## src/rtl/instr_encoder_if.sv

```systemverilog
// Field-bundle stream in, instruction-memory write port out, plus session status.
interface instr_encoder_if #(
  parameter int unsigned AW = 5
);
  logic          Start;
  logic          in_valid;
  logic          in_ready;
  logic [3:0]    in_op;
  logic [2:0]    in_a;
  logic [2:0]    in_b;
  logic [4:0]    in_imm;
  logic          in_last;
  logic          wr_en;
  logic [AW-1:0] wr_addr;
  logic [8:0]    wr_data;
  logic          Done;
  logic          err;
  logic [7:0]    err_count;
  logic [AW:0]   instr_count;

  modport master (
    output Start, in_valid, in_op, in_a, in_b, in_imm, in_last,
    input  in_ready, wr_en, wr_addr, wr_data, Done, err, err_count, instr_count
  );

  modport slave (
    input  Start, in_valid, in_op, in_a, in_b, in_imm, in_last,
    output in_ready, wr_en, wr_addr, wr_data, Done, err, err_count, instr_count
  );
endinterface

```

## src/rtl/instr_encoder.sv

```systemverilog
// Packs symbolic instruction fields into 9-bit words and writes them to
// instruction memory at sequential addresses, one load session per Start.
module instr_encoder #(
  parameter int unsigned AW    = 5,
  parameter int unsigned DEPTH = 32
) (
  input logic            Clk,
  input logic            Reset,
  instr_encoder_if.slave bus
);

  localparam logic [AW:0] DepthC = (AW+1)'(DEPTH);

  typedef enum logic [1:0] {StIdle, StLoad, StDone} state_e;

  state_e        state_q, state_d;
  logic [AW:0]   acc_q, acc_d;
  logic          wr_en_q, wr_en_d;
  logic [AW-1:0] wr_addr_q, wr_addr_d;
  logic [8:0]    wr_data_q, wr_data_d;
  logic [AW:0]   count_q, count_d;
  logic          err_q, err_d;
  logic [7:0]    errc_q, errc_d;
  logic          done_q, done_d;

  logic       in_ready;
  logic       accept;
  logic       legal;
  logic [8:0] enc;
  logic [2:0] a, b;
  logic [4:0] imm;

  assign a   = bus.in_a;
  assign b   = bus.in_b;
  assign imm = bus.in_imm;

  // Field packing; a 2-bit field with a[2] set or a 3-bit immediate above 7 is illegal.
  always_comb begin
    enc   = '0;
    legal = 1'b1;
    unique case (bus.in_op)
      4'd0:              enc = {4'b0000, a, b[1:0]};
      4'd1:              begin legal = !a[2]; enc = {4'b0001, a[1:0], b}; end
      4'd2, 4'd3, 4'd4:  begin
        legal = !a[2];
        enc   = {3'b010, bus.in_op[1:0] - 2'd2, a[1:0], b[1:0]};
      end
      4'd5, 4'd6, 4'd7:  enc = {5'b01011, bus.in_op[1:0] - 2'd1, b[1:0]};
      4'd8:              enc = {4'b1001, imm};
      4'd9:              begin legal = !a[2]; enc = {5'b10000, a[1:0], b[1:0]}; end
      4'd10:             enc = {3'b101, a, b};
      4'd11:             enc = {3'b110, a, b};
      4'd12:             enc = {3'b001, a, b};
      4'd13:             begin legal = (imm[4:3] == 2'b00); enc = {3'b011, a, imm[2:0]}; end
      4'd14:             begin
        legal = !a[2] && (imm[4:3] == 2'b00);
        enc   = {4'b1110, a[1:0], imm[2:0]};
      end
      4'd15:             begin
        legal = !a[2] && (imm[4:3] == 2'b00);
        enc   = {4'b1111, a[1:0], imm[2:0]};
      end
    endcase
  end

  assign in_ready = (state_q == StLoad) && (acc_q < DepthC);
  assign accept   = bus.in_valid && in_ready;

  always_comb begin
    state_d   = state_q;
    acc_d     = acc_q;
    wr_en_d   = 1'b0;
    wr_addr_d = wr_addr_q;
    wr_data_d = wr_data_q;
    count_d   = count_q;
    err_d     = err_q;
    errc_d    = errc_q;
    done_d    = done_q;
    // Address and count advance the cycle after each write is presented.
    if (wr_en_q) begin
      wr_addr_d = wr_addr_q + 1'b1;
      count_d   = count_q + 1'b1;
    end
    unique case (state_q)
      StIdle, StDone: begin
        if (bus.Start) begin
          state_d   = StLoad;
          acc_d     = '0;
          wr_addr_d = '0;
          count_d   = '0;
          err_d     = 1'b0;
          errc_d    = '0;
          done_d    = 1'b0;
        end
      end
      StLoad: begin
        if (accept) begin
          if (legal) begin
            wr_en_d   = 1'b1;
            wr_data_d = enc;
            acc_d     = acc_q + 1'b1;
          end else begin
            err_d = 1'b1;
            if (errc_q != 8'hFF) errc_d = errc_q + 1'b1;
          end
          if (bus.in_last || (legal && (acc_q + 1'b1 == DepthC))) begin
            state_d = StDone;
            done_d  = 1'b1;
          end
        end
      end
      default: state_d = StIdle;
    endcase
  end

  always_ff @(posedge Clk) begin
    if (Reset) begin
      state_q   <= StIdle;
      acc_q     <= '0;
      wr_en_q   <= 1'b0;
      wr_addr_q <= '0;
      wr_data_q <= '0;
      count_q   <= '0;
      err_q     <= 1'b0;
      errc_q    <= '0;
      done_q    <= 1'b0;
    end else begin
      state_q   <= state_d;
      acc_q     <= acc_d;
      wr_en_q   <= wr_en_d;
      wr_addr_q <= wr_addr_d;
      wr_data_q <= wr_data_d;
      count_q   <= count_d;
      err_q     <= err_d;
      errc_q    <= errc_d;
      done_q    <= done_d;
    end
  end

  assign bus.in_ready    = in_ready;
  assign bus.wr_en       = wr_en_q;
  assign bus.wr_addr     = wr_addr_q;
  assign bus.wr_data     = wr_data_q;
  assign bus.instr_count = count_q;
  assign bus.err         = err_q;
  assign bus.err_count   = errc_q;
  assign bus.Done        = done_q;

endmodule

```

## src/flat_wrapper.sv

```systemverilog
// flat-port wrapper written by rule: the top's interface ports become plain ports
module instr_encoder_flat 
#(
  parameter int unsigned AW    = 5,
  parameter int unsigned DEPTH = 32
)
  (Clk, Reset, bus_Start, bus_in_valid, bus_in_op, bus_in_a, bus_in_b, bus_in_imm, bus_in_last, bus_in_ready, bus_wr_en, bus_wr_addr, bus_wr_data, bus_Done, bus_err, bus_err_count, bus_instr_count);
  instr_encoder_if #(.AW(AW)) bus_i ();
  input logic Clk;
  input logic Reset;
  input wire logic [$bits(bus_i.Start)-1:0] bus_Start;
  input wire logic [$bits(bus_i.in_valid)-1:0] bus_in_valid;
  input wire logic [$bits(bus_i.in_op)-1:0] bus_in_op;
  input wire logic [$bits(bus_i.in_a)-1:0] bus_in_a;
  input wire logic [$bits(bus_i.in_b)-1:0] bus_in_b;
  input wire logic [$bits(bus_i.in_imm)-1:0] bus_in_imm;
  input wire logic [$bits(bus_i.in_last)-1:0] bus_in_last;
  output wire logic [$bits(bus_i.in_ready)-1:0] bus_in_ready;
  output wire logic [$bits(bus_i.wr_en)-1:0] bus_wr_en;
  output wire logic [$bits(bus_i.wr_addr)-1:0] bus_wr_addr;
  output wire logic [$bits(bus_i.wr_data)-1:0] bus_wr_data;
  output wire logic [$bits(bus_i.Done)-1:0] bus_Done;
  output wire logic [$bits(bus_i.err)-1:0] bus_err;
  output wire logic [$bits(bus_i.err_count)-1:0] bus_err_count;
  output wire logic [$bits(bus_i.instr_count)-1:0] bus_instr_count;
  assign bus_i.Start = bus_Start;
  assign bus_i.in_valid = bus_in_valid;
  assign bus_i.in_op = bus_in_op;
  assign bus_i.in_a = bus_in_a;
  assign bus_i.in_b = bus_in_b;
  assign bus_i.in_imm = bus_in_imm;
  assign bus_i.in_last = bus_in_last;
  assign bus_in_ready = bus_i.in_ready;
  assign bus_wr_en = bus_i.wr_en;
  assign bus_wr_addr = bus_i.wr_addr;
  assign bus_wr_data = bus_i.wr_data;
  assign bus_Done = bus_i.Done;
  assign bus_err = bus_i.err;
  assign bus_err_count = bus_i.err_count;
  assign bus_instr_count = bus_i.instr_count;
  instr_encoder #(.AW(AW), .DEPTH(DEPTH)) u_core (.Clk(Clk), .Reset(Reset), .bus(bus_i));
endmodule
```

## config.mk

```make
export PLATFORM = ihp-sg13g2
export DESIGN_NAME = instr_encoder_flat
export DESIGN_NICKNAME = d
export VERILOG_FILES = /design/src/rtl/instr_encoder_if.sv /design/src/rtl/instr_encoder.sv /design/src/flat_wrapper.sv
export SDC_FILE = /design/constraint.sdc
export NUM_CORES = 1
export LEC_CHECK = 0
export BUFFER_PORTS_ARGS = -buffer_cell sg13g2_buf_2
export CORE_MARGIN = 20
export CORE_UTILIZATION = 45
export CTS_CLUSTER_DIAMETER = 150
export DETAILED_ROUTE_END_ITERATION = 10
export GPL_ROUTABILITY_DRIVEN = 0
export PLACE_DENSITY = 0.7
export SETUP_SLACK_MARGIN = 0.4
export SYNTH_ARGS = -nofsm -noshare
export SYNTH_HDL_FRONTEND = slang
export SYNTH_SLANG_ARGS = --single-unit
```

## constraint.sdc

```tcl
create_clock -name Clk -period 1.1 [get_ports Clk]
set_input_delay 0.11 -clock Clk [delete_from_list [all_inputs] [get_ports Clk]]
set_output_delay 0.11 -clock Clk [all_outputs]
set_load 0.02 [all_outputs]
```

==> run metrics, run 1 <==
H-tree levels=3; fin. max-slew vios=0; Least-Margin Pin Slew=217.8 ps; Setup Skew=8.364 ps; Synth Flop Type=dfrbpq_1; Residual DRC=0; CTS buffer count=9; Layout area overhead=47.83%; post-detail-place hpwl=7285 um; Worst-Skew Late Latency=230 ps; Die Wd=138.8 um; Initial Util=47.28%; worst min path class=in -> reg; status=finished with violations; number of synthesized register bits=39; Setup violations, final=1; Well Taps=0; detailed-router iteration count before antenna repair=4; Yosys top cell area share=43.46%; area leader, netlist=dfrbpq_1; die area=19280 um2; Slowest cell on crit path=dfrbpq_1; critical path, cell by cell=nor2b_2 -> and2_2 -> and4_2 -> buf_8 -> buf_1 -> nor2_2 -> nor3_2; sequential share of the synthesized area=43.46%; Arr. time, crit path=1200 ps; row cnt=25; Worst setup EP type=flop; Design Area, Final=6499 um2; final net count=474; wire per inst=21.27 um; failing checks=setup timing; synth top area cells=dfrbpq_1, nor2_1, o21ai_1; synthesized instance count=291; antenna violations before repair=0; FMAX=906.5 MHz; vias=2464; Clock transition at path regs=50 ps; Slew HR=91.31%; Die Y=138.8 um; max-fanout violation count=0; worst ir drop on vdd=4.766 mV; number of distinct library cells after synthesis=33; CTS root buf=buf_4; Critical Path Max Stage Delay=190 ps; clock sink total=39; RSZ-0062 raised after global routing=true; largest net degree at the start of global routing=9; ant diodes=0; hold violation count in the final report=0; Lkg Pwr=223.6 nW; Cell Area, Synth=4396 um2; CTS tree=built; fin crit share=100.3%; final worst slack=-3.178 ps; total track usage=6.648%; cts hold-fix bufs=0; Post-DRT Antenna Nets=0; dpl ws=-126.6 ps; Max-Cap Viols=0; worst-path fanout max=8; Synth warnings=1; syn_area_per_cell=15.11 um2; Core Footprint=9299 um2; first-pass GRT wire length=14750 um; Via density=5.380; Iter 0 DRT Violations=162; Startpoint Class=flop; CP required=1200 ps; layout cell share with drive strength beyond 1=35.15%; crit path kind=reg -> reg; IO Count=52; post-layout min period=1103 ps; final wirelength=9742 um; Longest Clk Path Bufs=2; vias in the first global route=2465; fill count=470; pwr dens=489.1 nW/um2; Post-Place Cell Area=5472 um2; IO buf count=51; grt ovf=0
==> power breakdown <==
group	internal [mW]	switching, mW
Clock	0.354	0.338
Sequential	1.96	0.0173
Combinational	0.262	0.248
Total	2.58	0.603
==> stage by stage <==
| stage | util (%) | cells | total power [mW] | hold slack, ps | TNS, ps |
|---|---|---|---|---|---|
| finish | 69.89 | 458 | 3.179 | 65.97 | -3.178 |
| global placement | 58.85 | 417 | 2.365 | 280.9 | -1277 |
| global route | 69.89 | 458 | 3.302 | 44.38 | -654.8 |
| detailed placement | 58.85 | 417 | 2.372 | 287.6 | -1892 |
| floorplan | - | 329 | 2.262 | 217.1 | -13.53 |
| CTS | 65.25 | 452 | 3.146 | 58.92 | 0 |
==> worst max-delay path: cells and delay by family, from the launching register on <==
kind,cells,cell delay (ps)
DFF,1,190
buffers and inverters,2,170
and+or+nand+nor,5,610
==> cell type report <==
| cell class | count | area (um2) | area share [%] |
|---|---|---|---|
| repair buffers | 130 | 1657 | 25.49 |
| multi-input cells | 220 | 2348 | 36.13 |
| flip-flops and latches | 39 | 1947 | 29.96 |
| tie cells | 39 | 283.0 | 4.355 |
| clock inverters | 1 | 5.443 | 0.08375 |
| inverters | 15 | 92.53 | 1.424 |
| clock buffers | 14 | 166.9 | 2.568 |
==> synthesized netlist by cell type, types with 3 or more instances <==
cell,n
buf_2,3
nor2_1,33
a21o_1,3
nand3b_1,4
nand2b_1,4
nor3_1,9
inv_1,13
a221oi_1,6
or2_1,3
buf_1,7
nand3_1,19
nand4_1,8
and3_1,3
a22oi_1,5
nor2b_2,3
xnor2_1,6
and2_1,13
dfrbpq_1,39
nor2b_1,8
nand2_1,23
xor2_1,6
and4_1,3
a21oi_1,23
o21ai_1,25
mux2_1,7
buf_8,5
==> layout by cell type, fill, tap and decap left out, types with 3 or more instances in the layout <==
master	count
inv_1	14
mux2_1	7
nand2b_1	3
buf_16	5
xor2_1	6
buf_4	13
or2_1	3
nand2_1	16
nor2b_1	6
nor2_1	13
a221oi_1	6
a21oi_2	6
tiehi	39
nor2_2	20
a21o_1	3
nor3_2	6
a21oi_1	18
nand2_2	7
nor2b_2	5
buf_2	47
and2_1	11
nand4_1	8
nand3_1	19
xnor2_1	6
a22oi_1	5
nand3b_1	4
buf_1	54
dfrbpq_2	20
nor3_1	5
buf_8	25
o21ai_1	25
dfrbpq_1	19
==> worst paths after layout <==
check                    start  depth (start not counted)               endpoint  slack [ps]
max          u_core.state_q[0]                          7  u_core.bus.wr_data[4]          -3
min                      Reset                          2        u_core.acc_q[4]          70
max reg2reg  u_core.state_q[0]                          7  u_core.bus.wr_data[4]          -3
min reg2reg     u_core.bus.err                          2         u_core.bus.err         290
==> repair_timing <==
action,CTS,global route
pin swaps,18,14
hold endpoints to repair,0,0
setup endpoints to repair,44,56
gates resized for setup,41,43
setup buffers,20,6
==> sequential cells by signal, indices dropped and copies added, names as in the netlist <==
name                    count
u_core.bus.wr_data          9
u_core.bus.err_count        8
u_core.acc_q                6
u_core.bus.instr_count      6
u_core.bus.wr_addr          5
u_core.state_q              2
u_core.bus.Done             1
u_core.bus.err              1
u_core.bus.wr_en            1
==> layer usage <==
layer | up-vias | routed length (um) | share of wire [%] | track usage, %
Metal5 | - | 27 | 0.28 | 0
Metal4 | 2 | 284 | 2.9 | 0
Metal3 | 51 | 3908 | 40 | 10.07
Metal2 | 1080 | 5522 | 57 | 17.44
Metal1 | 1331 | - | - | -
==> cell families after synthesis <==
logic type | share of synthesized area (%)
buf+inv | 6.893
mux | 2.889
flops | 43.46
other cells | 0.1651
simple gates | 28.31
compound gates | 14.32
xor+xnor | 3.962
No activity file was read; power rests on OpenSTA's default activity.
==> run 2, diff against run 1 <==
--- a/config.mk
+++ b/config.mk
@@ -6,7 +6,7 @@
 export NUM_CORES = 1
 export LEC_CHECK = 0
 export BUFFER_PORTS_ARGS = -buffer_cell sg13g2_buf_2
-export CORE_MARGIN = 20
+export CORE_MARGIN = 17
 export CORE_UTILIZATION = 45
 export CTS_CLUSTER_DIAMETER = 150
 export DETAILED_ROUTE_END_ITERATION = 10
==> run metrics, run 2 (same netlist as run 1, synthesis figures left out) <==
status=finished with violations (unchanged); failing checks=setup timing (unchanged); Iter 0 DRT Violations=175 (was 162); Lkg Pwr=220.6 nW (was 223.6 nW); cts hold-fix bufs=0 (unchanged); CP required=1210 ps (was 1200 ps); fin crit share=106.4% (was 100.3%); grt ovf=0 (unchanged); cell mode on critical path=buf_1; ant diodes=0 (unchanged); hold violation count in the final report=0 (unchanged); Metal2 WL=5270 um (was 5522 um); worst-path fanout max=4 (was 8); antenna violations before repair=0 (unchanged); Residual DRC=0 (unchanged); most frequent cells in the layout=buf_1, buf_2, tiehi, o21ai_1, dfrbpq_1 (was buf_1, buf_2, tiehi, o21ai_1, buf_8); Clock transition at path regs=40 ps (was 50 ps); post-detail-place hpwl=6929 um (was 7285 um); final core occ=69.56% (was 69.89%); Via density=5.396 (was 5.380); first-pass GRT wire length=15270 um (was 14750 um); Setup Skew=4.314 ps (was 8.364 ps); FMAX=854.4 MHz (was 906.5 MHz); post-layout min period=1170 ps (was 1103 ps); max reg flops=9 (unchanged); CP Buf/Inv Count=5 (was 2); layout cell share with drive strength beyond 1=34.11% (was 35.15%); Startpoint Class=flop (unchanged); H-tree levels=3 (unchanged); Post-DRT Antenna Nets=0 (unchanged); die area=17650 um2 (was 19280 um2); Slew HR=90.86% (was 91.31%); Setup violations, final=22 (was 1); Final Instance Count excl. Fillers=475 (was 458); Max-Cap Viols=0 (unchanged); Worst-Skew Late Latency=220 ps (was 230 ps); Total Power=3.202 mW (was 3.179 mW); total track usage=7.550% (was 6.648%); critical path, cell by cell=buf_1 -> buf_1 -> buf_2 -> nand2b_2 -> o21ai_1 -> buf_2 -> buf_1 -> o21ai_1 -> mux2_1 (was nor2b_2 -> and2_2 -> and4_2 -> buf_8 -> buf_1 -> nor2_2 -> nor3_2); Worst setup EP type=flop (unchanged); final worst slack=-70.37 ps (was -3.178 ps); worst ir drop on vdd=5.087 mV (was 4.766 mV); worst min path class=in -> reg (unchanged); Die Wd=132.8 um (was 138.8 um); Die Y=132.8 um (was 138.8 um); CTS buffer count=9 (unchanged); CTS root buf=buf_4 (unchanged); CTS tree=built (unchanged); vias in the first global route=2500 (was 2465); Slowest cell on crit path=dfrbpq_1 (unchanged); RSZ-0062 raised after global routing=true (unchanged); Arr. time, crit path=1280 ps (was 1200 ps); Routed Metal4 length=509 um (was 284 um); Initial Util=47.28% (unchanged); row cnt=25 (unchanged); wire per inst=20.47 um (was 21.27 um); fill count=468 (was 470); IO buf count=51 (unchanged); Longest Clk Path Bufs=2 (unchanged); final net count=490 (was 474); Least-Margin Pin Slew=229.2 ps (was 217.8 ps); DR WL Metal3=3915 um (was 3908 um); placed cell count=424 (was 417); Layout area overhead=47.13% (was 47.83%); Well Taps=0 (unchanged); vias=2563 (was 2464); clock sink total=39 (unchanged); Critical Path Max Stage Delay=190 ps (about the same); Top Family by Delay on Critical Path=buffers and inverters (was simple AND/OR/NAND/NOR gates); max-fanout violation count=0 (unchanged); fin. max-slew vios=0 (unchanged); IO Count=52 (unchanged); largest net degree at the start of global routing=9 (unchanged); final wirelength=9722 um (was 9742 um); Core Footprint=9299 um2 (unchanged); most common cell after layout, fill and taps aside=buf_1 (unchanged); detailed-router iteration count before antenna repair=4 (unchanged); crit path kind=reg -> reg (unchanged); pwr dens=495.1 nW/um2 (was 489.1 nW/um2)
run 2: changes by cell type in the layout (fill, tap and decap cells not counted), moves of 3 or more:
cell      previous run  this run
buf_2               47        60
a21oi_1             18        15
a21oi_2              6         9
buf_8               25        16
dfrbpq_1            19        23
buf_1               54        68
dfrbpq_2            20        16
run 2: cell type report:
| type | instances | area (um2) | area share, % |
|---|---|---|---|
| sequential | 39 | 1940 | 29.99 |
| timing repair buffer | 146 | 1611 | 24.91 |
| multi-input combinational | 220 | 2362 | 36.52 |
| tie | 39 | 283.0 | 4.376 |
| inverter | 15 | 92.53 | 1.431 |
| clock inverter | 1 | 5.443 | 0.08415 |
| clock buffer | 15 | 174.2 | 2.693 |
run 2: worst paths after layout:
path	to	slack [ps]	startpoint	cells past startpoint
min reg2reg	u_core.bus.err	300	u_core.bus.err	2
max reg2reg	u_core.bus.err_count[3]	-70	u_core.state_q[0]	9
max	u_core.bus.err_count[3]	-70	u_core.state_q[0]	9
min	u_core.state_q[1]	80	Reset	2
run 2: routing by layer:
metal,vias to the layer above,global-route usage [%],share of wire [%]
Metal1,1363,-,-
Metal2,1103,20.03,54
Metal3,94,11.16,40
Metal4,3,0.1064,5.2
Metal5,-,0,0.27
run 2: timing repair:
action,in CTS,in global routing
pin swaps,12,13
gates resized for setup,40,33
setup endpoints to repair,45,49
setup buffers,18,17
run 2: power breakdown:
part           internal, mW  switching (mW)
sequential             1.96          0.0143
combinational         0.271           0.261
clock                 0.364           0.334
total                  2.59           0.609
run 2: stage by stage:
stage	hold WS, ps	cell area, um2	setup TNS [ps]	setup WS (ps)
after detailed placement	276.3	5514	-1332	-132.3
after CTS	50.61	6056	0	11.32
after floorplan	217.1	4872	-13.53	-10.05
after global placement	276.2	5514	-760.3	-73.38
after global routing	60.33	6468	-2419	-154.2
final	76.65	6468	-514.7	-70.37
run 2: worst reg2reg max path, stage by stage (launching register included):
cell	delay, ps
dfrbpq_1	190
buf_1	70
buf_1	70
buf_2	90
nand2b_2	110
o21ai_1	70
buf_2	100
buf_1	70
o21ai_1	120
mux2_1	180
==> run 3, diff against run 2 <==
--- a/config.mk
+++ b/config.mk
@@ -6,13 +6,15 @@
 export NUM_CORES = 1
 export LEC_CHECK = 0
 export BUFFER_PORTS_ARGS = -buffer_cell sg13g2_buf_2
+export CELL_PAD_IN_SITES_DETAIL_PLACEMENT = 0
+export CELL_PAD_IN_SITES_GLOBAL_PLACEMENT = 1
 export CORE_MARGIN = 17
-export CORE_UTILIZATION = 45
+export CORE_UTILIZATION = 39
 export CTS_CLUSTER_DIAMETER = 150
 export DETAILED_ROUTE_END_ITERATION = 10
 export GPL_ROUTABILITY_DRIVEN = 0
-export PLACE_DENSITY = 0.7
-export SETUP_SLACK_MARGIN = 0.4
+export PLACE_DENSITY_LB_ADDON = 0.1
+export SETUP_SLACK_MARGIN = 0.15
 export SYNTH_ARGS = -nofsm -noshare
 export SYNTH_HDL_FRONTEND = slang
 export SYNTH_SLANG_ARGS = --single-unit
==> run metrics, run 3 (same netlist as run 1, synthesis figures left out) <==
status=finished with violations (unchanged); failing checks=setup timing (unchanged); CTS tree=built (unchanged); Slew HR=91.20% (was 90.86%); pwr dens=507.3 nW/um2 (was 495.1 nW/um2); detailed-router iteration count before antenna repair=4 (unchanged); Hold Crit Depth=2 (unchanged); IO Count=52 (unchanged); FF/Latch Area=1918 um2 (was 1940 um2); vias in the first global route=2533 (was 2500); RSZ-0062 raised after global routing=true (unchanged); Core Footprint=10780 um2 (was 9299 um2); worst min path class=in -> reg (unchanged); fin. max-slew vios=0 (unchanged); Clock transition at path regs=40 ps (about the same); final wirelength=9537 um (was 9722 um); Metal2 WL=5093 um (was 5270 um); Setup violations, final=1 (was 22); post-layout min period=1127 ps (was 1170 ps); cell mode on critical path=buf_2 (was buf_1); R2R Setup Slk=-30 ps (was -70 ps); Well Taps=0 (unchanged); clock sink total=39 (unchanged); CTS root buf=buf_4 (unchanged); footprint of the multi-input gates=2355 um2 (was 2362 um2); dpl ws=-113.1 ps (was -132.3 ps); Lkg Pwr=316.4 nW (was 220.6 nW); Die Wd=140.2 um (was 132.8 um); Layout area overhead=41.48% (was 47.13%); hold endpoint=u_core.acc_q[3] (was u_core.state_q[1]); placed cell count=422 (was 424); Initial Util=40.79% (was 47.28%); die area=19650 um2 (was 17650 um2); Routed Metal4 length=352 um (was 509 um); wire per inst=20.12 um (was 20.47 um); most common cell after layout, fill and taps aside=buf_2 (was buf_1); IO buf count=51 (unchanged); layout cell share with drive strength beyond 1=31.22% (was 34.11%); worst-path fanout max=4 (unchanged); max reg flops=9 (unchanged); Worst setup EP type=flop (unchanged); Critical Path Max Stage Delay=180 ps (was 190 ps); Residual DRC=0 (unchanged); CTS buffer count=9 (unchanged); hold violation count in the final report=0 (unchanged); Post-DRT Antenna Nets=0 (unchanged); Top Family by Delay on Critical Path=simple AND/OR/NAND/NOR gates (was buffers and inverters); vias=2530 (was 2563); largest net degree at the start of global routing=9 (unchanged); Reg-to-Reg Start=u_core.state_q[0] (unchanged); Longest Clk Path Bufs=2 (unchanged); post-detail-place hpwl=7058 um (was 6929 um); fill count=619 (was 468); Via density=5.338 (was 5.396); Setup Skew=8.830 ps (was 4.314 ps); row cnt=27 (was 25); ant diodes=0 (unchanged); H-tree levels=3 (unchanged); DR WL Metal3=4091 um (was 3915 um); fin crit share=102.4% (was 106.4%); antenna violations before repair=0 (unchanged); Worst-Skew Late Latency=230 ps (was 220 ps); final core occ=57.71% (was 69.56%); Arr. time, crit path=1200 ps (was 1280 ps); FMAX=887.5 MHz (was 854.4 MHz); first-pass GRT wire length=15310 um (was 15270 um); crit path kind=reg -> reg (unchanged); CP required=1170 ps (was 1210 ps); Hold Crit Start=Reset (unchanged); worst ir drop on vdd=4.236 mV (was 5.087 mV); grt ovf=0 (unchanged); total track usage=6.821% (was 7.550%); Max-Cap Viols=0 (unchanged); critical path, cell by cell=nor2b_2 -> buf_1 -> buf_2 -> nand4_1 -> buf_2 -> and2_1 -> a221oi_1 (was buf_1 -> buf_1 -> buf_2 -> nand2b_2 -> o21ai_1 -> buf_2 -> buf_1 -> o21ai_1 -> mux2_1); Final Instance Count excl. Fillers=474 (was 475); max-fanout violation count=0 (unchanged); worst reg2reg path depth=7 (was 9); final worst slack=-26.73 ps (was -70.37 ps); most frequent cells in the layout=buf_2, buf_1, tiehi, dfrbpq_1, o21ai_1 (was buf_1, buf_2, tiehi, o21ai_1, dfrbpq_1); Startpoint Class=flop (unchanged); final net count=489 (was 490); CP Buf/Inv Count=3 (was 5); Reg2Reg Capture Point=u_core.bus.err_count[5] (was u_core.bus.err_count[3]); post-route setup TNS=-26.73 ps (was -514.7 ps); Die Y=140.2 um (was 132.8 um); Least-Margin Pin Slew=220.7 ps (was 229.2 ps); cts hold-fix bufs=0 (unchanged); Slowest cell on crit path=dfrbpq_1 (unchanged); Iter 0 DRT Violations=162 (was 175)
## run 3: area by class of cell
type,instances,area share [%]
Tie cell,39,4.551
Multi-Input combinational cell,220,37.86
Timing Repair Buffer,145,22.37
Sequential cell,39,30.83
Inverter,15,1.488
Clock inverter,1,0.08751
Clock buffer,15,2.800
## run 3: layer usage
layer   part of all wire (%)  GRT usage [%]
Metal5                     0              0
Metal4                   3.7         0.2132
Metal3                    43          10.16
Metal2                    53          17.86
## run 3: stage by stage
stage / power (mW) / hold WS (ps) / cell area (um2)
global placement: 2.369 / 286.9 / 5474
floorplan: 2.247 / 217.1 / 4799
global route: 3.298 / 55.20 / 6220
CTS: 3.133 / 63.71 / 5935
finish: 3.155 / 68.67 / 6220
detailed placement: 2.372 / 280.4 / 5474
## run 3: timing repair
action,in CTS,in global routing
pin swaps,18,15
setup endpoints to repair,36,40
cloned,0,0
gates resized for setup,35,23
setup buffers,13,23
## run 3: worst max-delay path by stage
| stage | start | to | slack [ps] | cells after the start |
|---|---|---|---|---|
| after floorplan | u_core.bus.err_count[0] | u_core.bus.err_count[3] | -10 | 5 |
| after global placement | bus_in_op[1] | u_core.bus.wr_data[6] | -120 | 8 |
| after detailed placement | bus_in_op[2] | u_core.bus.err_count[6] | -110 | 9 |
| after CTS | u_core.state_q[0] | u_core.bus.wr_data[6] | 40 | 6 |
| after global routing | u_core.state_q[0] | u_core.bus.err_count[6] | -90 | 7 |
| final | u_core.state_q[0] | u_core.bus.err_count[5] | -30 | 7 |
## run 3: where the power goes
part	total, mW	internal, mW	switching (mW)
combinational	0.481	0.232	0.249
sequential	1.97	1.95	0.0115
clock	0.707	0.364	0.343
